The PDK used here is IHP SG13G2 with a modified .lib file: the timing, capacitance and power values were changed, while the .lef, .gds and wire RC files are unchanged. All results below are for the modified .lib, and differ from what the original PDK gives.

**src/rtl/alu_pkg.sv**
```systemverilog
// ALU opcode encodes, dispatcher state encoding and opcode classification shared by the ALU and its dispatcher.
// Pure declarations and combinational helpers: no latency, no backpressure.
package alu_pkg;

  localparam int ALU_ADD        = 0;
  localparam int ALU_SUB        = 1;
  localparam int ALU_AND        = 2;
  localparam int ALU_OR         = 3;
  localparam int ALU_XOR        = 4;
  localparam int ALU_SLT        = 5;
  localparam int ALU_SLTU       = 6;
  localparam int ALU_SRA        = 7;
  localparam int ALU_MUL        = 8;
  localparam int ALU_DIV        = 9;
  localparam int ALU_SLL        = 10;
  localparam int ALU_SRL        = 11;
  localparam int HIGHEST_ENCODE = 12;

  typedef enum logic [1:0] {
    OP_SINGLE,
    OP_MULTI,
    OP_REJECT
  } op_class_e;

  typedef enum logic [2:0] {
    S_IDLE,
    S_COMB,
    S_SEQ_PULSE,
    S_WAIT_BUSY,
    S_WAIT_DONE,
    S_WB
  } disp_state_e;

  // DIV has no datapath behind the dispatcher, so it is rejected alongside unused encodes.
  function automatic op_class_e classify_op(input logic [31:0] op);
    if (op >= HIGHEST_ENCODE) return OP_REJECT;
    if (op < ALU_MUL)         return OP_SINGLE;
    if (op == ALU_MUL || op == ALU_SLL || op == ALU_SRL) return OP_MULTI;
    return OP_REJECT;
  endfunction

endpackage

```
**src/rtl/alu_dispatch_wb_reg.sv**
```systemverilog
// Writeback holding register: loads rd/data/invalid and presents them with wb_valid until wb_ready.
// Latency 1 cycle from load; wb_ready low holds every output stable indefinitely.
module alu_dispatch_wb_reg #(
  parameter int DATA_WIDTH = 64,
  parameter int RD_WIDTH   = 5
) (
  input  logic                  clk,
  input  logic                  rst_n,
  input  logic                  load,
  input  logic [RD_WIDTH-1:0]   load_rd,
  input  logic [DATA_WIDTH-1:0] load_data,
  input  logic                  load_invalid,
  output logic                  wb_valid,
  input  logic                  wb_ready,
  output logic [RD_WIDTH-1:0]   wb_rd,
  output logic [DATA_WIDTH-1:0] wb_data,
  output logic                  wb_invalid
);

  // The dispatcher only loads while the register is empty, so load never races a pending handshake.
  always_ff @(posedge clk or negedge rst_n) begin
    if (!rst_n) begin
      wb_valid   <= 1'b0;
      wb_rd      <= '0;
      wb_data    <= '0;
      wb_invalid <= 1'b0;
    end else if (load) begin
      wb_valid   <= 1'b1;
      wb_rd      <= load_rd;
      wb_data    <= load_data;
      wb_invalid <= load_invalid;
    end else if (wb_valid && wb_ready) begin
      wb_valid   <= 1'b0;
      wb_invalid <= 1'b0;
    end
  end

endmodule

```
**src/rtl/alu_dispatcher.sv**
```systemverilog
// Issue-side ALU controller (ALU_DISPATCH_TIMEOUT_EN adds a done-timeout and sticky timeout_flag); one request in flight.
// Latency: 2 cycles request->wb_valid for 1-cycle ops, ALU-dependent for multi-cycle; req_ready low until the writeback handshake.
module alu_dispatcher
  import alu_pkg::*;
#(
  parameter int OPERAND_WIDTH  = 64,
  parameter int OPCODE_WIDTH   = 4,
  parameter int REG_ADDR_WIDTH = 5,
  parameter int BUSY_WAIT_MAX  = 4
) (
  input  logic                      clk,
  input  logic                      rst_n,
  input  logic                      req_valid,
  output logic                      req_ready,
  input  logic [OPCODE_WIDTH-1:0]   req_op,
  input  logic [OPERAND_WIDTH-1:0]  req_a,
  input  logic [OPERAND_WIDTH-1:0]  req_b,
  input  logic [REG_ADDR_WIDTH-1:0] req_rd,
  output logic [OPERAND_WIDTH-1:0]  alu_operand_1,
  output logic [OPERAND_WIDTH-1:0]  alu_operand_2,
  output logic [OPCODE_WIDTH-1:0]   alu_op_code,
  output logic                      alu_enable_comb,
  output logic                      alu_enable_seq,
  input  logic                      alu_idle,
  input  logic [OPERAND_WIDTH-1:0]  alu_result_1cycle,
  input  logic [OPERAND_WIDTH-1:0]  alu_result_multi,
  output logic                      wb_valid,
  input  logic                      wb_ready,
  output logic [REG_ADDR_WIDTH-1:0] wb_rd,
  output logic [OPERAND_WIDTH-1:0]  wb_data,
`ifdef ALU_DISPATCH_TIMEOUT_EN
  output logic                      timeout_flag,
`endif
  output logic                      wb_invalid
);

  typedef struct packed {
    logic [OPCODE_WIDTH-1:0]   op;
    logic [OPERAND_WIDTH-1:0]  a;
    logic [OPERAND_WIDTH-1:0]  b;
    logic [REG_ADDR_WIDTH-1:0] rd;
  } req_t;

  localparam int BW = $clog2(BUSY_WAIT_MAX + 1);

  disp_state_e               state;
  req_t                      req_q;
  logic [BW-1:0]             busy_cnt;
  logic                      accept;
  op_class_e                 req_class;
  logic                      wb_load;
  logic                      wb_load_invalid;
  logic [OPERAND_WIDTH-1:0]  wb_load_data;
  logic [REG_ADDR_WIDTH-1:0] wb_load_rd;
`ifdef ALU_DISPATCH_TIMEOUT_EN
  logic [15:0]               done_cnt;
`endif

  assign accept        = req_valid && req_ready;
  assign req_class     = classify_op(32'(req_op));
  assign alu_operand_1 = req_q.a;
  assign alu_operand_2 = req_q.b;
  assign alu_op_code   = req_q.op;

  // Rejected ops load the writeback straight from the request, before the latch has captured it.
  always_comb begin
    wb_load         = 1'b0;
    wb_load_invalid = 1'b0;
    wb_load_data    = '0;
    wb_load_rd      = (state == S_IDLE) ? req_rd : req_q.rd;
    case (state)
      S_IDLE: begin
        if (accept && req_class == OP_REJECT) begin
          wb_load         = 1'b1;
          wb_load_invalid = 1'b1;
        end
      end
      S_COMB: begin
        wb_load      = 1'b1;
        wb_load_data = alu_result_1cycle;
      end
      S_WAIT_BUSY: begin
        // Idle never dropped: the ALU finished within a cycle of the start pulse.
        if (alu_idle && busy_cnt == BW'(BUSY_WAIT_MAX - 1)) begin
          wb_load      = 1'b1;
          wb_load_data = alu_result_multi;
        end
      end
      S_WAIT_DONE: begin
        if (alu_idle) begin
          wb_load      = 1'b1;
          wb_load_data = alu_result_multi;
        end
`ifdef ALU_DISPATCH_TIMEOUT_EN
        else if (done_cnt == 16'hFFFF) begin
          wb_load         = 1'b1;
          wb_load_invalid = 1'b1;
        end
`endif
      end
      default: ;
    endcase
  end

  always_ff @(posedge clk or negedge rst_n) begin
    if (!rst_n) begin
      state           <= S_IDLE;
      req_ready       <= 1'b0;
      req_q           <= '0;
      alu_enable_comb <= 1'b0;
      alu_enable_seq  <= 1'b0;
      busy_cnt        <= '0;
`ifdef ALU_DISPATCH_TIMEOUT_EN
      done_cnt        <= '0;
      timeout_flag    <= 1'b0;
`endif
    end else begin
      alu_enable_comb <= 1'b0;
      alu_enable_seq  <= 1'b0;
      case (state)
        S_IDLE: begin
          req_ready <= !accept;
          if (accept) begin
            req_q.op <= req_op;
            req_q.a  <= req_a;
            req_q.b  <= req_b;
            req_q.rd <= req_rd;
            case (req_class)
              OP_SINGLE: begin
                state           <= S_COMB;
                alu_enable_comb <= 1'b1;
              end
              OP_MULTI: state <= S_SEQ_PULSE;
              default:  state <= S_WB;
            endcase
          end
        end
        S_COMB: state <= S_WB;
        S_SEQ_PULSE: begin
          if (alu_idle) begin
            alu_enable_seq <= 1'b1;
            busy_cnt       <= '0;
            state          <= S_WAIT_BUSY;
          end
        end
        S_WAIT_BUSY: begin
          if (!alu_idle) begin
            state <= S_WAIT_DONE;
`ifdef ALU_DISPATCH_TIMEOUT_EN
            done_cnt <= '0;
`endif
          end else if (wb_load) begin
            state <= S_WB;
          end else begin
            busy_cnt <= busy_cnt + 1'b1;
          end
        end
        S_WAIT_DONE: begin
          if (wb_load) begin
            state <= S_WB;
`ifdef ALU_DISPATCH_TIMEOUT_EN
            if (!alu_idle) timeout_flag <= 1'b1;
`endif
          end
`ifdef ALU_DISPATCH_TIMEOUT_EN
          else begin
            done_cnt <= done_cnt + 16'd1;
          end
`endif
        end
        S_WB: begin
          if (wb_valid && wb_ready) begin
            state     <= S_IDLE;
            req_ready <= 1'b1;
          end
        end
        default: state <= S_IDLE;
      endcase
    end
  end

  alu_dispatch_wb_reg #(
    .DATA_WIDTH (OPERAND_WIDTH),
    .RD_WIDTH   (REG_ADDR_WIDTH)
  ) u_wb_reg (
    .clk          (clk),
    .rst_n        (rst_n),
    .load         (wb_load),
    .load_rd      (wb_load_rd),
    .load_data    (wb_load_data),
    .load_invalid (wb_load_invalid),
    .wb_valid     (wb_valid),
    .wb_ready     (wb_ready),
    .wb_rd        (wb_rd),
    .wb_data      (wb_data),
    .wb_invalid   (wb_invalid)
  );

endmodule

```
**config.mk**
```make
export PLATFORM = ihp-sg13g2
export DESIGN_NAME = alu_dispatcher
export DESIGN_NICKNAME = d
export VERILOG_FILES = /design/src/rtl/alu_pkg.sv /design/src/rtl/alu_dispatch_wb_reg.sv /design/src/rtl/alu_dispatcher.sv
export SDC_FILE = /design/constraint.sdc
export NUM_CORES = 1
export LEC_CHECK = 0
export BUFFER_PORTS_ARGS = -buffer_cell sg13g2_buf_2
export CORE_UTILIZATION = 40
export CTS_BUF_LIST = sg13g2_buf_16
export DETAILED_ROUTE_END_ITERATION = 8
export LIB_FILES = /design/modified/sg13g2_stdcell_typ_1p20V_25C.lib
export PLACE_DENSITY_LB_ADDON = 0.2
export SLEW_MARGIN = 20
export SYNTH_ARGS = -nofsm -noshare
export SYNTH_HDL_FRONTEND = slang
export SYNTH_HIERARCHICAL = 1
export SYNTH_SLANG_ARGS = --single-unit
```
**constraint.sdc**
```tcl
create_clock -name clk -period 1.8 [get_ports clk]
set_input_delay 0.09 -clock clk [delete_from_list [all_inputs] [get_ports clk]]
set_output_delay 0.09 -clock clk [all_outputs]
set_load 0.05 [all_outputs]
```
**ihp-sg13g2_excerpts/config.mk**
```make
# From ihp-sg13g2/config.mk (excerpt)
# A value set with ?= is a default, which the design's own settings replace.
export DONT_USE_CELLS += \
sg13g2_lgcp_1 \
sg13g2_sighold \
sg13g2_slgcp_1 \
sg13g2_dfrbp_2
export MIN_ROUTING_LAYER    ?= Metal2
export MAX_ROUTING_LAYER    ?= Metal5
```
**ihp-sg13g2_excerpts/tech.lef**
```lef
# From ihp-sg13g2/lef/sg13g2_tech.lef (excerpt)
LAYER Metal1
  TYPE ROUTING ;
  DIRECTION HORIZONTAL ;
  PITCH 0.42 ;
  WIDTH 0.16 ;
END Metal1
LAYER Metal2
  TYPE ROUTING ;
  DIRECTION VERTICAL ;
  PITCH 0.48 ;
  WIDTH 0.20 ;
END Metal2
LAYER Metal3
  TYPE ROUTING ;
  DIRECTION HORIZONTAL ;
  PITCH 0.42 ;
  WIDTH 0.20 ;
END Metal3
LAYER Metal4
  TYPE ROUTING ;
  DIRECTION VERTICAL ;
  PITCH 0.48 ;
  WIDTH 0.20 ;
END Metal4
LAYER Metal5
  TYPE ROUTING ;
  DIRECTION HORIZONTAL ;
  PITCH 0.42 ;
  WIDTH 0.20 ;
END Metal5
# From ihp-sg13g2/lef/sg13g2_stdcell.lef (excerpt)
SITE CoreSite
  CLASS CORE ;
  SIZE 0.48 BY 3.78 ;
END CoreSite
```
**ihp-sg13g2_excerpts/setRC.tcl**
```tcl
# From ihp-sg13g2/setRC.tcl (excerpt)
# Resistance in kohm and capacitance in pF, per um of wire. Final timing uses extracted values instead.
set_layer_rc -layer Metal2 -resistance 2.53519E-03 -capacitance 1.69121E-04
set_layer_rc -layer Metal3 -resistance 1.54329E-03 -capacitance 1.82832E-04
set_layer_rc -layer Metal4 -resistance 6.31424E-04 -capacitance 1.66454E-04
set_layer_rc -layer Metal5 -resistance 6.84051E-04 -capacitance 8.57431E-05
set_wire_rc -signal -resistance 2.07259E-03 -capacitance 1.73072E-04
set_wire_rc -clock -resistance 2.48603E-03 -capacitance 1.44812E-04
```
**ihp-sg13g2_excerpts/modified/cells.lib**
```liberty
/* modified .lib: these are not the original PDK's values */
/* An excerpt, not the whole library; the values are the modified ones that the flow read. Cells:
   for some kinds of gate, the type with the most instances after synthesis (run 1). Some cells of
   the worst setup path after synthesis (run 1) are included. Delay tables are given for some arcs
   of that path, cut to the rows and columns near its slews and loads. Where several tables fit an
   arc's edges, the slowest sets its delay; tables that set no delay on this path are left out.
   Further tables are examples, with their first few index points only. Everything else is left out.
   */
/* /design/modified/sg13g2_stdcell_typ_1p20V_25C.lib (modified) */
library (sg13g2_stdcell_typ_1p20V_25C) {
  delay_model : table_lookup;
  capacitive_load_unit (1,pf);
  leakage_power_unit : "1pW";
  time_unit : "1ns";
  voltage_unit : "1V";
  nom_voltage : 1.2;
  power_lut_template (POWER_7x7ds1) {
    variable_1 : input_transition_time;
    variable_2 : total_output_net_capacitance;
  }
  lu_table_template (TIMING_DELAY_7x7ds1) {
    variable_1 : input_net_transition;
    variable_2 : total_output_net_capacitance;
  }
  power_lut_template (passive_POWER_7x1ds1) {
    variable_1 : input_transition_time;
  }
  cell (sg13g2_a21oi_1) {
    area : 9.072;
    cell_leakage_power : 257.573;
    pin (Y) {
      direction : "output";
      function : "!((A1*A2)+B1)";
      timing () {
        related_pin : "A1";
        timing_sense : negative_unate;
        timing_type : combinational;
        cell_rise (TIMING_DELAY_7x7ds1) {
          index_1 ("0.0186, 0.0966, 0.174");
          index_2 ("0.001, 0.0234");
          values ( \
            "0.0520703, 0.19836", \
            "0.0806391, 0.23439", \
            "0.0962776, 0.264682" \
          );
        }
      }
    }
    pin (A1) {
      direction : "input";
      capacitance : 0.00283308;
      rise_capacitance : 0.00280676;
      fall_capacitance : 0.0028594;
    }
    pin (A2) {
      direction : "input";
      capacitance : 0.00286652;
      rise_capacitance : 0.00291007;
      fall_capacitance : 0.00282297;
    }
    pin (B1) {
      direction : "input";
      capacitance : 0.00270559;
      rise_capacitance : 0.00277187;
      fall_capacitance : 0.00263932;
    }
  }
  cell (sg13g2_and2_1) {
    area : 9.072;
    cell_leakage_power : 297.238;
    pin (X) {
      direction : "output";
      function : "(A*B)";
      timing () {
        related_pin : "A";
        timing_sense : positive_unate;
        timing_type : combinational;
        cell_rise (TIMING_DELAY_7x7ds1) {
          index_1 ("0.0186, 0.0966, 0.174");
          index_2 ("0.001, 0.0234, 0.039");
          values ( \
            "0.0729272, 0.14859, 0.196664", \
            "0.108336, 0.18507, 0.233059", \
            "0.131572, 0.209215, 0.257453" \
          );
        }
      }
    }
    pin (A) {
      direction : "input";
      capacitance : 0.00223745;
      rise_capacitance : 0.00223905;
      fall_capacitance : 0.00223585;
    }
    pin (B) {
      direction : "input";
      capacitance : 0.00223179;
      rise_capacitance : 0.00227876;
      fall_capacitance : 0.00218481;
    }
  }
  cell (sg13g2_buf_1) {
    area : 7.2576;
    cell_leakage_power : 254.832;
    pin (X) {
      direction : "output";
      function : "A";
      internal_power () {
        related_pin : "A";
        rise_power (POWER_7x7ds1) {
          index_1 ("0.0186, 0.0966");
          index_2 ("0.001, 0.0234, 0.039");
          values ( \
            "0.00531441, 0.00569571, 0.00568592", \
            "0.00506204, 0.00537457, 0.005446" \
          );
        }
      }
    }
    pin (A) {
      direction : "input";
      capacitance : 0.00203705;
      rise_capacitance : 0.00206346;
      fall_capacitance : 0.00201065;
    }
  }
  cell (sg13g2_buf_16) {
    area : 45.36;
    pin (X) {
      direction : "output";
      function : "A";
      timing () {
        related_pin : "A";
        timing_sense : positive_unate;
        timing_type : combinational;
        cell_rise (TIMING_DELAY_7x7ds1) {
          index_1 ("0.0186, 0.0966, 0.174");
          index_2 ("0.001, 0.3744, 0.624");
          values ( \
            "0.0688426, 0.159829, 0.214024", \
            "0.11514, 0.207594, 0.261675", \
            "0.145172, 0.240106, 0.293947" \
          );
        }
      }
    }
    pin (A) {
      direction : "input";
      capacitance : 0.0153449;
      rise_capacitance : 0.0156022;
      fall_capacitance : 0.0150876;
    }
  }
  cell (sg13g2_dfrbpq_1) {
    area : 48.9888;
    cell_leakage_power : 1317.13;
    pin (Q) {
      direction : "output";
      function : "IQ";
      timing () {
        related_pin : "CLK";
        timing_sense : non_unate;
        timing_type : rising_edge;
        cell_rise (TIMING_DELAY_7x7ds1) {
          index_1 ("0.0186, 0.0966, 0.174");
          index_2 ("0.039, 0.0648");
          values ( \
            "0.251628, 0.319905", \
            "0.287977, 0.355914", \
            "0.312237, 0.380163" \
          );
        }
      }
    }
    pin (CLK) {
      direction : "input";
      capacitance : 0.00216035;
      rise_capacitance : 0.00231609;
      fall_capacitance : 0.00197865;
      internal_power () {
        rise_power (passive_POWER_7x1ds1) {
          index_1 ("0.0186, 0.0966, 0.174");
          values ( \
            "0.013698, 0.013219, 0.0132518" \
          );
        }
      }
    }
    pin (D) {
      direction : "input";
      capacitance : 0.0011073;
      rise_capacitance : 0.00109943;
      fall_capacitance : 0.00111518;
    }
    pin (RESET_B) {
      direction : "input";
      capacitance : 0.00396759;
      rise_capacitance : 0.00397534;
      fall_capacitance : 0.00396114;
    }
    ff (IQ,IQN) {
      clear : "RESET_B'";
      clocked_on : "CLK";
      next_state : "D";
    }
  }
  cell (sg13g2_inv_1) {
    area : 5.4432;
    cell_leakage_power : 141.127;
    pin (Y) {
      direction : "output";
      function : "!(A)";
      timing () {
        related_pin : "A";
        timing_sense : negative_unate;
        timing_type : combinational;
        cell_rise (TIMING_DELAY_7x7ds1) {
          index_1 ("0.0186, 0.0966");
          index_2 ("0.001, 0.0234, 0.039");
          values ( \
            "0.0193308, 0.0798031, 0.120449", \
            "0.0374434, 0.119736, 0.162001" \
          );
        }
      }
    }
    pin (A) {
      direction : "input";
      capacitance : 0.00286745;
      rise_capacitance : 0.0029192;
      fall_capacitance : 0.00281571;
    }
  }
  cell (sg13g2_mux2_1) {
    area : 18.144;
    cell_leakage_power : 564.116;
    pin (X) {
      direction : "output";
      function : "(!S*A0)+(S*A1)";
      timing () {
        related_pin : "S";
        timing_sense : negative_unate;
        timing_type : combinational;
        when : "(A0 * !A1)";
        cell_fall (TIMING_DELAY_7x7ds1) {
          index_1 ("0.0186, 0.0966, 0.174");
          index_2 ("0.001, 0.0234, 0.039");
          values ( \
            "0.119202, 0.176028, 0.207097", \
            "0.147913, 0.204677, 0.235852", \
            "0.166209, 0.222872, 0.254174" \
          );
        }
      }
      internal_power () {
        related_pin : "S";
        rise_power (POWER_7x7ds1) {
          index_1 ("0.0186, 0.0966, 0.174");
          index_2 ("0.001, 0.0234, 0.039");
          values ( \
            "0.00907677, 0.00945737, 0.00948487", \
            "0.00898543, 0.00934673, 0.00940513", \
            "0.00895423, 0.00924473, 0.00930633" \
          );
        }
      }
    }
    pin (A0) {
      direction : "input";
      capacitance : 0.00189077;
      rise_capacitance : 0.00191965;
      fall_capacitance : 0.00186189;
    }
    pin (A1) {
      direction : "input";
      capacitance : 0.00196153;
      rise_capacitance : 0.00199029;
      fall_capacitance : 0.00193278;
    }
    pin (S) {
      direction : "input";
      capacitance : 0.00343421;
      rise_capacitance : 0.00346568;
      fall_capacitance : 0.00340274;
    }
  }
  cell (sg13g2_nand2_1) {
    area : 7.2576;
    cell_leakage_power : 162.491;
    pin (Y) {
      direction : "output";
      function : "!(A*B)";
    }
    pin (A) {
      direction : "input";
      capacitance : 0.00242418;
      rise_capacitance : 0.00245922;
      fall_capacitance : 0.00238914;
    }
    pin (B) {
      direction : "input";
      capacitance : 0.00250162;
      rise_capacitance : 0.00260067;
      fall_capacitance : 0.00240257;
    }
  }
  cell (sg13g2_nand3b_1) {
    area : 12.7008;
    pin (Y) {
      direction : "output";
      function : "!(!A_N*B*C)";
      timing () {
        related_pin : "C";
        timing_sense : negative_unate;
        timing_type : combinational;
        cell_rise (TIMING_DELAY_7x7ds1) {
          index_1 ("0.0186, 0.0966");
          index_2 ("0.001, 0.0234, 0.039");
          values ( \
            "0.0368662, 0.112462, 0.163401", \
            "0.0726885, 0.163621, 0.215643" \
          );
        }
        cell_fall (TIMING_DELAY_7x7ds1) {
          index_1 ("0.174, 0.3294");
          index_2 ("0.001, 0.0234");
          values ( \
            "0.119258, 0.296043", \
            "0.146545, 0.348514" \
          );
        }
      }
    }
    pin (A_N) {
      direction : "input";
      capacitance : 0.00186695;
      rise_capacitance : 0.00189212;
      fall_capacitance : 0.00184178;
    }
    pin (B) {
      direction : "input";
      capacitance : 0.0024974;
      rise_capacitance : 0.00258618;
      fall_capacitance : 0.0024086;
    }
    pin (C) {
      direction : "input";
      capacitance : 0.00251147;
      rise_capacitance : 0.00261337;
      fall_capacitance : 0.00240957;
    }
  }
  cell (sg13g2_nor2_1) {
    area : 7.2576;
    cell_leakage_power : 145.116;
    pin (Y) {
      direction : "output";
      function : "!(A+B)";
      timing () {
        related_pin : "A";
        timing_sense : negative_unate;
        timing_type : combinational;
        cell_rise (TIMING_DELAY_7x7ds1) {
          index_1 ("0.0186, 0.0966, 0.174");
          index_2 ("0.001, 0.0234");
          values ( \
            "0.0427869, 0.176375", \
            "0.0669228, 0.208121", \
            "0.0800374, 0.23582" \
          );
        }
      }
    }
    pin (A) {
      direction : "input";
      capacitance : 0.00231092;
      rise_capacitance : 0.00228926;
      fall_capacitance : 0.00233258;
    }
    pin (B) {
      direction : "input";
      capacitance : 0.00221849;
      rise_capacitance : 0.00227451;
      fall_capacitance : 0.00216246;
    }
  }
  cell (sg13g2_o21ai_1) {
    area : 9.072;
    cell_leakage_power : 163.366;
    pin (Y) {
      direction : "output";
      function : "!((A1+A2)*B1)";
      timing () {
        related_pin : "A1";
        timing_sense : negative_unate;
        timing_type : combinational;
        cell_rise (TIMING_DELAY_7x7ds1) {
          index_1 ("0.0186, 0.0966, 0.174");
          index_2 ("0.001, 0.0234, 0.039");
          values ( \
            "0.0761993, 0.254935, 0.377322", \
            "0.108697, 0.291876, 0.414586", \
            "0.129828, 0.323492, 0.446651" \
          );
        }
      }
    }
    pin (A1) {
      direction : "input";
      capacitance : 0.00313554;
      rise_capacitance : 0.00322169;
      fall_capacitance : 0.0030494;
    }
    pin (A2) {
      direction : "input";
      capacitance : 0.00310676;
      rise_capacitance : 0.00328061;
      fall_capacitance : 0.0029329;
    }
    pin (B1) {
      direction : "input";
      capacitance : 0.00298496;
      rise_capacitance : 0.00306865;
      fall_capacitance : 0.00290127;
    }
  }
  cell (sg13g2_or2_1) {
    area : 9.072;
    cell_leakage_power : 272.301;
    pin (X) {
      direction : "output";
      function : "(A+B)";
      timing () {
        related_pin : "A";
        timing_sense : positive_unate;
        timing_type : combinational;
        cell_fall (TIMING_DELAY_7x7ds1) {
          index_1 ("0.0186, 0.0966");
          index_2 ("0.001, 0.0234, 0.039");
          values ( \
            "0.11591, 0.19672, 0.241755", \
            "0.15261, 0.234448, 0.279523" \
          );
        }
      }
    }
    pin (A) {
      direction : "input";
      capacitance : 0.0025675;
      rise_capacitance : 0.00255767;
      fall_capacitance : 0.00257732;
    }
    pin (B) {
      direction : "input";
      capacitance : 0.002389;
      rise_capacitance : 0.00244292;
      fall_capacitance : 0.00233508;
    }
  }
}
```
Results with the modified .lib:
Word level (Yosys, flattened, before mapping):

Index checks and enable logic that the tools add are counted.

* input bits: 270
* output and inout bits: 206
* register bits: 217

* $lt $le $gt $ge: 2
* muxes and demuxes: 41
* reductions and logical operators: 16
* add/subtract/negate cells: 1
* equal/unequal tests: 16

Operators with widths (count)
* one-hot mux 64 bit (3 select lines): 1
* two-way mux 64 bit: 2
* two-way mux 3 bit: 8
* two-way mux 1 bit: 18
* one-hot mux 3 bit (6 select lines): 1
* equality test 4 bit (second input constant): 3
* two-way mux 2 bit: 6
* one-hot mux 3 bit (2 select lines): 2
* != test 2 bit (second input constant): 5
* equality test 3 x 2 -> 1 bit (second input constant): 3
* equality test 3 bit (second input constant): 2
* nonzero test 2 bit: 3
* two-way mux 5 bit: 1
* >= comparator 4 bit (second input constant): 1
* logical AND 1 bit: 4
* < comparator 4 bit (second input constant): 1
* one-hot mux 1 bit (4 select lines): 1
* AND reduction 2 bit: 2
* AND reduction 4 bit: 1
* adder 3 x 1 -> 3 bit (second input constant): 1
* equality test 3 x 1 -> 1 bit (second input constant): 1
* zero test 3 bit: 1
* AND reduction 3 bit: 1
* equality test 2 x 1 -> 1 bit (second input constant): 1
* 5 further kinds: 6

Depth between registers and ports, before layout:

Gate-level depths: netlist (run 1).

* word-level depth: 16
* gate-level depth with buffers: 10

Hierarchy:

Netlist (run 1), hierarchy kept.

By module, submodules not included
* alu_dispatcher: cells each 709, sequential area each 7152.4 sq um, instances 1, area an instance 13156.1 sq um
* alu_dispatch_wb_reg: cells each 154, sequential area each 3478.2 sq um, instances 1, area an instance 5145.6 sq um

Worst setup path before layout (run 1):

Ideal clock, no wire load.

* path kind: reg2reg
* from: register req_ready
* to: register u_wb_reg.wb_data[0]
* data required time: 1685 ps
* slack: 279 ps
* clock period less this slack: 1521 ps
* data arrival time: 1406 ps
* cell stages (with the launch flop): 9
* path buffers: 3
* cell sequence: dfrbpq_1 > nand3b_1 > or2_1 > buf_1 > or2_1 > nand3b_1 > buf_16 > buf_16 > mux2_1

* longest elaborated chain between the ends: 4

RTL lines
* from (decl): line alu_dispatcher.sv:14 `output logic req_ready,`
* from (signal assigned): line alu_dispatcher.sv:122 `req_ready <= !accept;`
* logical AND 1 bit: line alu_dispatcher.sv:59 `assign accept = req_valid && req_ready;`
* logical AND 1 bit: line alu_dispatcher.sv:73 `if (accept && req_class == OP_REJECT) begin`
* two-way mux 1 bit: line alu_dispatcher.sv:73
* one-hot mux 1 bit (4 select lines): line alu_dispatcher.sv:71 `case (state)`
* named net wb_load: line alu_dispatcher.sv:51 `logic wb_load;`
* to (signal assigned): line alu_dispatch_wb_reg.sv:30 `wb_data <= load_data;`
* to (decl): line alu_dispatch_wb_reg.sv:16 `output logic [DATA_WIDTH-1:0] wb_data,`

The timed path passes the listed nets, and every way through them passes these cells.
A chain may end at the register's enable or synchronous reset.

Worst setup path after layout (run 1):

* from: input port req_op[0]
* to: register u_wb_reg.wb_data[12]

* longest elaborated chain between the ends: 13
* elaborated cells between the ends (all ways): 22

RTL lines
* from (decl): line alu_dispatcher.sv:15 `input logic [OPCODE_WIDTH-1:0] req_op,`
* equality test 4 bit: line alu_pkg.sv:38 `if (op == ALU_MUL || op == ALU_SLL || op == ALU_SRL) return OP_MULTI;`
* logical OR 1 bit (2 in a row): line alu_pkg.sv:38
* two-way mux 1 bit (2 in a row): line alu_pkg.sv:38
* two-way mux 1 bit: line alu_pkg.sv:37 `if (op < ALU_MUL) return OP_SINGLE;`
* two-way mux 2 bit: line alu_pkg.sv:39 `return OP_REJECT;`
* two-way mux 2 bit: line alu_pkg.sv:38
* two-way mux 2 bit *: line alu_pkg.sv:37
* equality test 2 bit *: line alu_dispatcher.sv:73
* logical AND 1 bit *: line alu_dispatcher.sv:73
* two-way mux 1 bit *: line alu_dispatcher.sv:73
* one-hot mux 1 bit (4 select lines) *: line alu_dispatcher.sv:71
* named net wb_load: line alu_dispatcher.sv:51

The timed path passes the listed nets; every way through them passes the cells marked *. The select of a mux whose other input is x is not followed.

The excerpt's cells in the synthesized netlist (run 1):

Instances and area
* dfrbpq_1: count 217, area 10630.6 sq um
* mux2_1: count 211, area 3828.4 sq um
* buf_1: count 137, area 994.3 sq um
* o21ai_1: count 73, area 662.3 sq um
* inv_1: count 73, area 397.4 sq um
* nand2_1: count 70, area 508.0 sq um
* nor2_1: count 11, area 79.8 sq um
* buf_16: count 8, area 362.9 sq um
* a21oi_1: count 8, area 72.6 sq um
* or2_1: count 4, area 36.3 sq um
* nand3b_1: count 3, area 38.1 sq um
* and2_1: count 2, area 18.1 sq um
* types not in the excerpt (10): count 46, area 673.1 sq um
* all cells: count 863, area 18301.8 sq um

Cell delays on the worst setup path before layout (run 1):

Ideal clock, no wire load.

* path kind: reg2reg
* clock arrival at the launching flip-flop: 0.0000 ns

Arcs
* dfrbpq_1: arc CLK -> Q, edges rise -> rise, input transition 0.0000 ns, fanout 6, load 0.0634 pF, arc delay 0.3076 ns
* nand3b_1: arc C -> Y, edges rise -> fall, input transition 0.2502 ns, fanout 3, load 0.0071 pF, arc delay 0.1839 ns
* or2_1: arc B -> X, edges fall -> fall, input transition 0.1209 ns, fanout 1, load 0.0020 pF, arc delay 0.1601 ns
* buf_1: arc A -> X, edges fall -> fall, input transition 0.0345 ns, fanout 6, load 0.0184 pF, arc delay 0.1259 ns
* or2_1: arc A -> X, edges fall -> fall, input transition 0.0803 ns, fanout 2, load 0.0052 pF, arc delay 0.1603 ns
* nand3b_1: arc C -> Y, edges fall -> rise, input transition 0.0438 ns, fanout 1, load 0.0156 pF, arc delay 0.1009 ns
* buf_16: arc A -> X, edges rise -> rise, input transition 0.1016 ns, fanout 9, load 0.1136 pF, arc delay 0.1450 ns
* buf_16: arc A -> X, edges rise -> rise, input transition 0.0552 ns, fanout 10, load 0.0347 pF, arc delay 0.0988 ns
* mux2_1: arc S -> X, edges rise -> fall, input transition 0.0298 ns, fanout 1, load 0.0011 pF, arc delay 0.1236 ns

* data arrival time: 1.4063 ns
* data required time: 1.6849 ns
* slack: 0.2786 ns

Results with the modified .lib:
==> results.json, run 1 <==
{
  "insertion_delay_ps": 310,
  "htree_levels": 2,
  "worstMarginPinSlew_ps": 294,
  "drv_fanout": 0,
  "status": "complete, no violations",
  "cp_max_fo": 8,
  "antenna_found_initial": 0,
  "die_y_um": 249,
  "avgSynthCellArea_um2": 21.2,
  "synth_cells": 863,
  "cts_setup_buffers": 0,
  "ys_types": 22,
  "vias": 7736,
  "yosysSeqAreaShare_pct": 58.1,
  "cap_violations": 0,
  "gp_congestion": 0.595,
  "cts_root_buf": "buf_16",
  "drc_errors": 0,
  "cp.arrival_ps": 1830,
  "power_mw": 23.5,
  "fp-row-count": 56,
  "start_kind": "primary input",
  "maxSlewViolCount": 0,
  "synthTopCellsByArea": "dfrbpq_1 (58%), mux2_1 (21%), buf_1 (5.4%), o21ai_1 (3.6%), nand2_1 (2.8%)",
  "drtAntennaViolNets": 0,
  "syn_to_final_growth_pct": 39.0,
  "clk_pin_slew_worst_paths_ps": 30,
  "dpl.hpwl_um": 36000,
  "synth-seq-cells": 217,
  "post-route-min-period_ps": 1640,
  "drt_iter0_drc": 284,
  "peakVddDrop_v": 0.0122,
  "cts_max_path_buffers": 3,
  "fillers": 2308,
  "synth_top_area_share_pct": 58.1,
  "layout.nets": 1715,
  "core_area_um2": 45200,
  "syn_nets": 1133,
  "chipWidth_um": 249,
  "routed_wl_um": 45700,
  "grt_first_pass_wirelength_um": 65800,
  "pwr_density_cell_nw_per_um2": 923,
  "cts_buffers": 33,
  "timing.setup.tns_ps": 0,
  "slew_headroom_pct": 88.3,
  "taps": 0,
  "fin_util_pct": 56.3,
  "wl_per_cell_um": 31.6,
  "drive_gt1_share_pct": 36.6,
  "yosysMostFrequentCell": "dfrbpq_1",
  "dieArea_um2": 62000,
  "yosysTopAreaCell": "dfrbpq_1",
  "synth_ff_type": "dfrbpq_1",
  "setup_viol": 0,
  "synth_warnings": 4,
  "required_ps": 1990,
  "clock_sinks": 217,
  "critPathKind": "primary input to register",
  "crit_path_end_kind": "register",
  "grt_max_degree": 9,
  "io_buffers": 475,
  "start_util_pct": 40.5,
  "grt_pass1_vias": 8672,
  "grtUsageTotal_pct": 9.37,
  "syn-cell-area_um2": 18300,
  "num_io_pins": 476,
  "vias_per_cell": 5.35,
  "hold_viol": 0,
  "fmax_mhz": 610,
  "rsz0062_at_grt": "no",
  "skew_ps": 5.87,
  "cts_tree": "done",
  "min_period_over_period_pct": 91.1,
  "min_path_type": "primary input to register",
  "grt_overflow": 0,
  "firstDrtPassIters": 4,
  "ys_top_cells_by_count": "dfrbpq_1 (217), mux2_1 (211), buf_1 (137), inv_1 (73), o21ai_1 (73)",
  "holdWs_ps": 51.5,
  "antenna_cells": 0,
  "p_leak_nw": 2280
}
-- layout make-up --
class                      instances  area, µm²  share of cell area [%]
clock buffer                      34       1540                    6.06
clock inverter                     1       5.44                  0.0214
inverter                          73        397                    1.56
multi-input combinational        398       5400                    21.2
sequential                       217      10600                    41.8
timing repair buffer             722       7470                    29.3
-- stage by stage --
step	instance area (µm²)	worst slack (ps)	instances
after floorplan	18300	279	863
after global placement	21700	220	1273
after detailed placement	21700	209	1273
after CTS	25400	174	1445
after global routing	25400	15.2	1445
final	25400	159	1445
-- registers in the layout (all words and copies together), names as in the netlist, 3 cells and up --
name,count
alu_operand_2,64
state,3
busy_cnt,3
u_wb_reg/wb_rd,5
u_wb_reg/wb_data,64
alu_operand_1,64
alu_op_code,4
req_q,5
-- path summary, 6_finish.rpt --
path,endpoint,cells past startpoint,from,slack [ps]
max reg2reg,u_wb_reg/wb_data[12],8,state[2],210
max in group asynchronous,alu_operand_2[0],4,rst_n,950
max,u_wb_reg/wb_data[12],10,req_op[0],160
min,u_wb_reg/wb_valid,3,wb_ready,50
min reg2reg,alu_operand_2[49],1,alu_operand_2[49],280
min in group asynchronous,alu_operand_2[50],2,rst_n,230
-- timing repair --
item                      CTS  global route
hold buffers              137             0
gates resized for setup     0             0
hold endpoints to repair  138             0
-- critical path, cell delays in order --
cell	delay [ps]
dlygate4sd3_1	450
buf_2	100
nor2b_1	80
o21ai_1	160
or2_1	150
nand3b_1	160
buf_8	160
buf_2	120
buf_1	210
mux2_1	150
-- metal layers --
layer | routed length [µm] | GRT usage (%) | vias up
Metal4 | 542 | 0 | 4
Metal1 | - | - | 4065
Metal5 | 26 | 0 | -
Metal3 | 21800 | 15.9 | 94
Metal2 | 23400 | 22.1 | 3573
-- report_power, final --
group	switching, mW	internal, mW	total, mW
Combinational	4.66	3.07	7.73
Clock	1.21	2.55	3.76
Sequential	0.599	11.4	12.0
Total	6.48	17.0	23.5
-- cell families after synthesis --
| group | after synthesis | share of synthesized area [%] |
|---|---|---|
| DFF | 217 | 58.1 |
| muxes | 211 | 20.9 |
| AOI/OAI and AO/OA | 85 | 4.27 |
| and+or+nand+nor | 102 | 4.32 |
| buffers and inverters | 248 | 12.4 |
-- cell usage in the layout, fill, tap and decap left out, drive strengths merged --
cell         synthesis  layout
nand3                4       4
nand2               70      70
and2                 2       2
nand2b               3       3
buf                175     619
dlygate4sd3          0     137
or2                  4       4
inv                 73      74
nor2b                3       3
o21ai               73      73
nor3                 1       1
mux2               211     211
nand3b               3       3
nor2                11      11
nand4                1       1
a21oi                8       8
a22oi                2       2
a21o                 2       2
dfrbpq             217     217
(Power assumes the default switching activity.)
==> inputs of run 2 (changes only) <==
--- a/config.mk
+++ b/config.mk
@@ -6,9 +6,12 @@
 export NUM_CORES = 1
 export LEC_CHECK = 0
 export BUFFER_PORTS_ARGS = -buffer_cell sg13g2_buf_2
-export CORE_UTILIZATION = 40
+export CELL_PAD_IN_SITES_DETAIL_PLACEMENT = 1
+export CELL_PAD_IN_SITES_GLOBAL_PLACEMENT = 1
+export CORE_UTILIZATION = 39
 export CTS_BUF_LIST = sg13g2_buf_16
 export DETAILED_ROUTE_END_ITERATION = 8
+export GPL_ROUTABILITY_DRIVEN = 1
 export LIB_FILES = /design/modified/sg13g2_stdcell_typ_1p20V_25C.lib
 export PLACE_DENSITY_LB_ADDON = 0.2
 export SLEW_MARGIN = 20
Results with the modified .lib:
==> run 2 against run 1 <==
Final cell count up 0.28%. Clock power up 1%. Critical path depth unchanged. Core utilization down 0.61 points. Wire length up 17%. First-iteration DRC count up 30%. Via count up 3.4%.
==> results.json, run 2 (synthesis gave the netlist of run 1 again) <==
{
  "p_sw_share_pct": 28.4,
  "cp_common_cell": "buf_2",
  "stdcell_count": 1449,
  "cp.buffers_inverters": 5,
  "dieArea_um2": 63300,
  "drt_iter0_drc": 370,
  "wl_metal2_um": 30200,
  "wl_metal3_um": 22700,
  "syn_to_final_growth_pct": 39.1,
  "clock_sinks": 217,
  "gr-usage-metal4_pct": 0.164,
  "layout.nets": 1719,
  "drtAntennaViolNets": 0,
  "p_int_mw": 17.0,
  "clk_pin_slew_worst_paths_ps": 30,
  "p_seq_share_pct": 50.8,
  "drive_gt1_share_pct": 36.2,
  "fp-row-count": 56,
  "skew_ps": 4.29,
  "use_metal2_pct": 27.0,
  "setup_viol": 0,
  "hold_viol": 0,
  "clkPwrFrac_pct": 16.0,
  "firstDrtPassIters": 4,
  "drc_errors": 0,
  "use_metal3_pct": 16.4,
  "taps": 0,
  "gp_congestion": 0.596,
  "pwr_density_cell_nw_per_um2": 932,
  "comb_power_share_pct": 33.2,
  "final_cell_mix": "buf_2 (486), dfrbpq_1 (217), mux2_1 (211), dlygate4sd3_1 (137), buf_1 (98)",
  "holdWs_ps": 43.1,
  "cap_violations": 0,
  "vias_per_cell": 5.52,
  "layout_commonest_cell": "buf_2",
  "pre_cts_ws_ps": 217,
  "dpl.hpwl_um": 39900,
  "die_y_um": 252,
  "cp_cell_sequence": "dlygate4sd3_1 -> buf_2 -> nor2b_1 -> o21ai_1 -> or2_1 -> nand3b_1 -> buf_8 -> buf_2 -> buf_2 -> mux2_1",
  "worstMarginPinSlew_ps": 299,
  "grt_first_pass_wirelength_um": 75100,
  "p_leak_nw": 2140,
  "cp.arrival_ps": 1800,
  "antenna_cells": 0,
  "timing.setup.tns_ps": 0,
  "cts_root_buf": "buf_16",
  "drv_fanout": 0,
  "cts_tree": "done",
  "slew_headroom_pct": 88.1,
  "busiest_layer": "Metal2",
  "critPathKind": "primary input to register",
  "cts_max_path_buffers": 3,
  "cts_buffers": 33,
  "status": "complete, no violations",
  "max_stage_delay_ps": 450,
  "min_period_over_period_pct": 89.4,
  "num_io_pins": 476,
  "maxSlewViolCount": 0,
  "io_buffers": 475,
  "vias": 8001,
  "routed-wl-metal4_um": 539,
  "wl_per_cell_um": 36.9,
  "grtUsageTotal_pct": 10.6,
  "crit_family": "buffers and inverters",
  "start_kind": "primary input",
  "setup_ws_ps": 190,
  "routed_wl_um": 53500,
  "grt_max_degree": 9,
  "post-route-min-period_ps": 1610,
  "grt_pass1_vias": 8903,
  "antenna_found_initial": 0,
  "rsz0062_at_grt": "no",
  "cp_max_fo": 8,
  "fmax_mhz": 621,
  "grt_overflow": 0,
  "start_util_pct": 40.0,
  "insertion_delay_ps": 310,
  "cpMaxStageDelayCell": "dlygate4sd3_1",
  "chipWidth_um": 252,
  "core_area_um2": 45700,
  "min_path_type": "primary input to register",
  "dp.cells": 1276,
  "crit_path_end_kind": "register",
  "p_sw_mw": 6.74,
  "htree_levels": 2,
  "required_ps": 1990,
  "peakVddDrop_v": 0.00864
}
[run 2: cell types whose count changed in the layout (fill, tap and decap cells not counted), sizes merged]
cell	before	now
buf	619	623
[run 2: per-layer routing]
metal	share of wire [%]	up-vias
Metal3	43	70
Metal2	56	3866
Metal5	0	-
Metal4	1.0	0
Metal1	-	4065
[run 2: worst paths after layout]
check	endpoint	slack, ps	cells after the start	start
setup / recovery	u_wb_reg/wb_data[32]	190	10	req_op[0]
min in group asynchronous	alu_operand_2[49]	110	1	rst_n
setup reg to reg	alu_operand_2[53]	260	7	state[2]
max in group asynchronous	alu_operand_2[60]	940	4	rst_n
hold / removal	u_wb_reg/wb_valid	40	3	wb_ready
hold reg to reg	u_wb_reg/wb_data[0]	280	1	u_wb_reg/wb_data[0]
[run 2: stage by stage]
step	util (%)	power (mW)	cell area [µm²]
6_report	55.7	23.7	25500
5_1_grt	55.7	24.5	25500
4_1_cts	55.6	23.6	25400
3_5_place_dp	47.4	19.7	21700
3_3_place_gp	47.3	19.6	21600
2_1_floorplan	-	18.2	18300
[run 2: power by group through the flow]
stage / logic (mW) / clock network (mW) / registers [mW]
2_1_floorplan: 5.74 / 0 / 12.4
3_5_place_dp: 7.64 / 0 / 12.0
3_3_place_gp: 7.56 / 0 / 12.0
6_report: 7.88 / 3.80 / 12.0
4_1_cts: 7.83 / 3.82 / 12.0
5_1_grt: 8.27 / 4.00 / 12.2
[run 2: what timing repair did]
| action | 4_1_cts | 5_1_grt |
|---|---|---|
| hold buffers | 137 | 0 |
| setup buffers | 0 | 1 |
| endpoints found under the setup margin | 0 | 16 |
| gates resized for setup | 0 | 2 |
| endpoints found under the hold margin | 138 | 0 |
[run 2: layout make-up]
cell class	instances	area (µm²)
Multi-Input combinational cell	398	5400
Timing Repair Buffer	726	7480
Clock inverter	1	5.44
Clock buffer	34	1540
Fill cell	2818	20300
Sequential cell	217	10600
Inverter	73	397
[run 2: worst min-delay path, cell delays in order]
cell    delay [ps]
buf_2           80
inv_1           30
a21o_1         120
==> inputs of run 3 (changes only) <==
--- a/config.mk
+++ b/config.mk
@@ -5,12 +5,12 @@
 export SDC_FILE = /design/constraint.sdc
 export NUM_CORES = 1
 export LEC_CHECK = 0
-export BUFFER_PORTS_ARGS = -buffer_cell sg13g2_buf_2
 export CELL_PAD_IN_SITES_DETAIL_PLACEMENT = 1
 export CELL_PAD_IN_SITES_GLOBAL_PLACEMENT = 1
-export CORE_UTILIZATION = 39
+export CORE_UTILIZATION = 40
 export CTS_BUF_LIST = sg13g2_buf_16
 export DETAILED_ROUTE_END_ITERATION = 8
+export DONT_BUFFER_PORTS = 1
 export GPL_ROUTABILITY_DRIVEN = 1
 export LIB_FILES = /design/modified/sg13g2_stdcell_typ_1p20V_25C.lib
 export PLACE_DENSITY_LB_ADDON = 0.2
Results with the modified .lib:
==> run 3 against run 2 <==
The run now ends with hold timing unresolved. Final cell count shrank 30%. Critical endpoint is now u_wb_reg/wb_data[13]. Combinational power is 57% lower. Clock power barely moved. Global-route usage down 1.5 points. Largest cell class unchanged. Sequential share of layout area up 6.1 points. Critical path type is now register to register. Register-to-register slack lost 130 ps. Wire length shrank 13%. Largest power group unchanged. Via count down 16%.
==> results.json, run 3 (synthesis gave the netlist of run 1 again) <==
{
  "dieArea_um2": 62000,
  "syn_to_final_growth_pct": 21.2,
  "routed_wl_um": 46600,
  "cpMaxStageDelayCell": "dfrbpq_1",
  "slew_headroom_pct": 85.7,
  "cts_max_path_buffers": 3,
  "required_ps": 1990,
  "critPathKind": "register to register",
  "pwr_density_cell_nw_per_um2": 1010,
  "clock_sinks": 217,
  "clk_pin_slew_worst_paths_ps": 30,
  "min_period_over_period_pct": 92.8,
  "insertion_delay_ps": 300,
  "vias_per_cell": 6.64,
  "rr_endpoint": "u_wb_reg/wb_data[13]",
  "cts_buffers": 33,
  "antenna_found_initial": 0,
  "gp_congestion": 0.603,
  "setup_viol": 0,
  "rrSetupSlack_ps": 130,
  "p_leak_nw": 2340,
  "hold_viol": 113,
  "status": "finished, violations left",
  "num_io_pins": 476,
  "post-route-min-period_ps": 1670,
  "final_cell_mix": "dfrbpq_1 (217), dlygate4sd3_1 (214), mux2_1 (211), inv_1 (74), o21ai_1 (73)",
  "use_metal3_pct": 13.9,
  "die_y_um": 249,
  "fmax_mhz": 599,
  "grtUsageTotal_pct": 9.16,
  "max_stage_delay_ps": 220,
  "dpl.hpwl_um": 33200,
  "gr-usage-metal4_pct": 0.154,
  "fillers": 2666,
  "routed-wl-metal4_um": 1180,
  "worstMarginPinSlew_ps": 357,
  "grt_overflow": 0,
  "start_util_pct": 40.5,
  "antenna_cells": 0,
  "taps": 0,
  "drt_iter0_drc": 426,
  "r2r_cells": 10,
  "drtAntennaViolNets": 0,
  "firstDrtPassIters": 4,
  "r2r_start": "state[0]",
  "core_area_um2": 45200,
  "grt_max_degree": 191,
  "vias": 6712,
  "cp_cell_sequence": "buf_1 -> nand3b_1 -> nor3_1 -> o21ai_1 -> buf_2 -> buf_8 -> buf_8 -> buf_1 -> o21ai_1 -> mux2_1",
  "drc_errors": 0,
  "violations": "hold timing",
  "setup_ws_ps": 130,
  "fp-row-count": 56,
  "layout_commonest_cell": "dfrbpq_1",
  "drv_fanout": 0,
  "busiest_layer": "Metal2",
  "maxSlewViolCount": 0,
  "pre_cts_ws_ps": 10.2,
  "wl_metal2_um": 26000,
  "skew_ps": 5.44,
  "grt_pass1_vias": 7031,
  "min_path_type": "primary input to async pin",
  "cts_root_buf": "buf_16",
  "cap_violations": 0,
  "io_buffers": 0,
  "layout.nets": 1281,
  "crit_path_end_kind": "register",
  "cp.arrival_ps": 1860,
  "peakVddDrop_v": 0.00886,
  "wl_per_cell_um": 46.1,
  "grt_first_pass_wirelength_um": 63400,
  "chipWidth_um": 249,
  "use_metal2_pct": 23.6,
  "htree_levels": 2,
  "cts_tree": "done",
  "wl_metal3_um": 19400,
  "start_kind": "register",
  "holdWs_ps": -80.4,
  "drive_gt1_share_pct": 5.24,
  "cp_max_fo": 8
}
==> run 3: cell count changes in the layout (fill, tap and decap cells not counted) <==
cell,delta
buf_8,+5
and2_1,-1
dlygate4sd3_1,+77
buf_1,-42
buf_2,-478
and2_2,+1
==> run 3: layer usage <==
layer	share of wire, %	vias to the layer above
Metal5	0	-
Metal4	2.5	0
Metal3	42	126
Metal2	56	3379
Metal1	-	3207
==> run 3: what timing repair did <==
item / CTS / global route
pin swaps: 1 / 2
hold buffers: 158 / 56
hold endpoints to repair: 235 / 41
resized for setup: 0 / 2
setup buffers: 0 / 4
endpoints found under the setup margin: 2 / 56
==> run 3: where the power goes <==
| part | switching, mW | internal, mW | total, mW |
|---|---|---|---|
| registers | 3.96 | 11.4 | 15.4 |
| clock network | 1.23 | 2.55 | 3.78 |
| logic | 1.14 | 2.22 | 3.36 |
| total | 6.32 | 16.2 | 22.5 |
==> run 3: how the worst max path moves through the flow <==
| stage | startpoint | end | slack (ps) | cells after the start |
|---|---|---|---|---|
| detailed placement | state[2] | u_wb_reg/wb_data[13] | 10 | 9 |
| floorplan | req_ready | u_wb_reg/wb_data[0] | 280 | 8 |
| finish | state[0] | u_wb_reg/wb_data[13] | 130 | 10 |
| global route | state[0] | u_wb_reg/wb_data[31] | -6 | 10 |
| CTS | state[2] | u_wb_reg/wb_data[23] | 3 | 9 |
| global placement | state[2] | u_wb_reg/wb_data[19] | 170 | 9 |
==> run 3: worst max-delay path, delay by kind of cell, from the launching register on <==
family	cells	cell delay, ps
flops	1	220
mux	1	120
simple gates	2	290
compound gates	2	290
buf+inv	5	640
==> run 3: layout make-up <==
class	instances	area, µm²	share of cell area [%]
multi-input cells	398	5400	24.4
clock buffers	34	1540	6.95
clock inverters	1	5.44	0.0245
flip-flops and latches	217	10600	47.9
repair buffers	288	4210	19.0
inverters	73	397	1.79
==> run 3: metrics by stage <==
stage	area (µm²)	power, mW	setup TNS [ps]	cells	util, %
after floorplan	18300	18.2	0	863	-
after global placement	17100	18.3	0	753	37.8
after detailed placement	17100	18.5	0	753	37.8
after CTS	21200	22.4	0	946	46.9
after global routing	22200	23.2	-5.67	1011	49.1
final	22200	22.5	0	1011	49.1
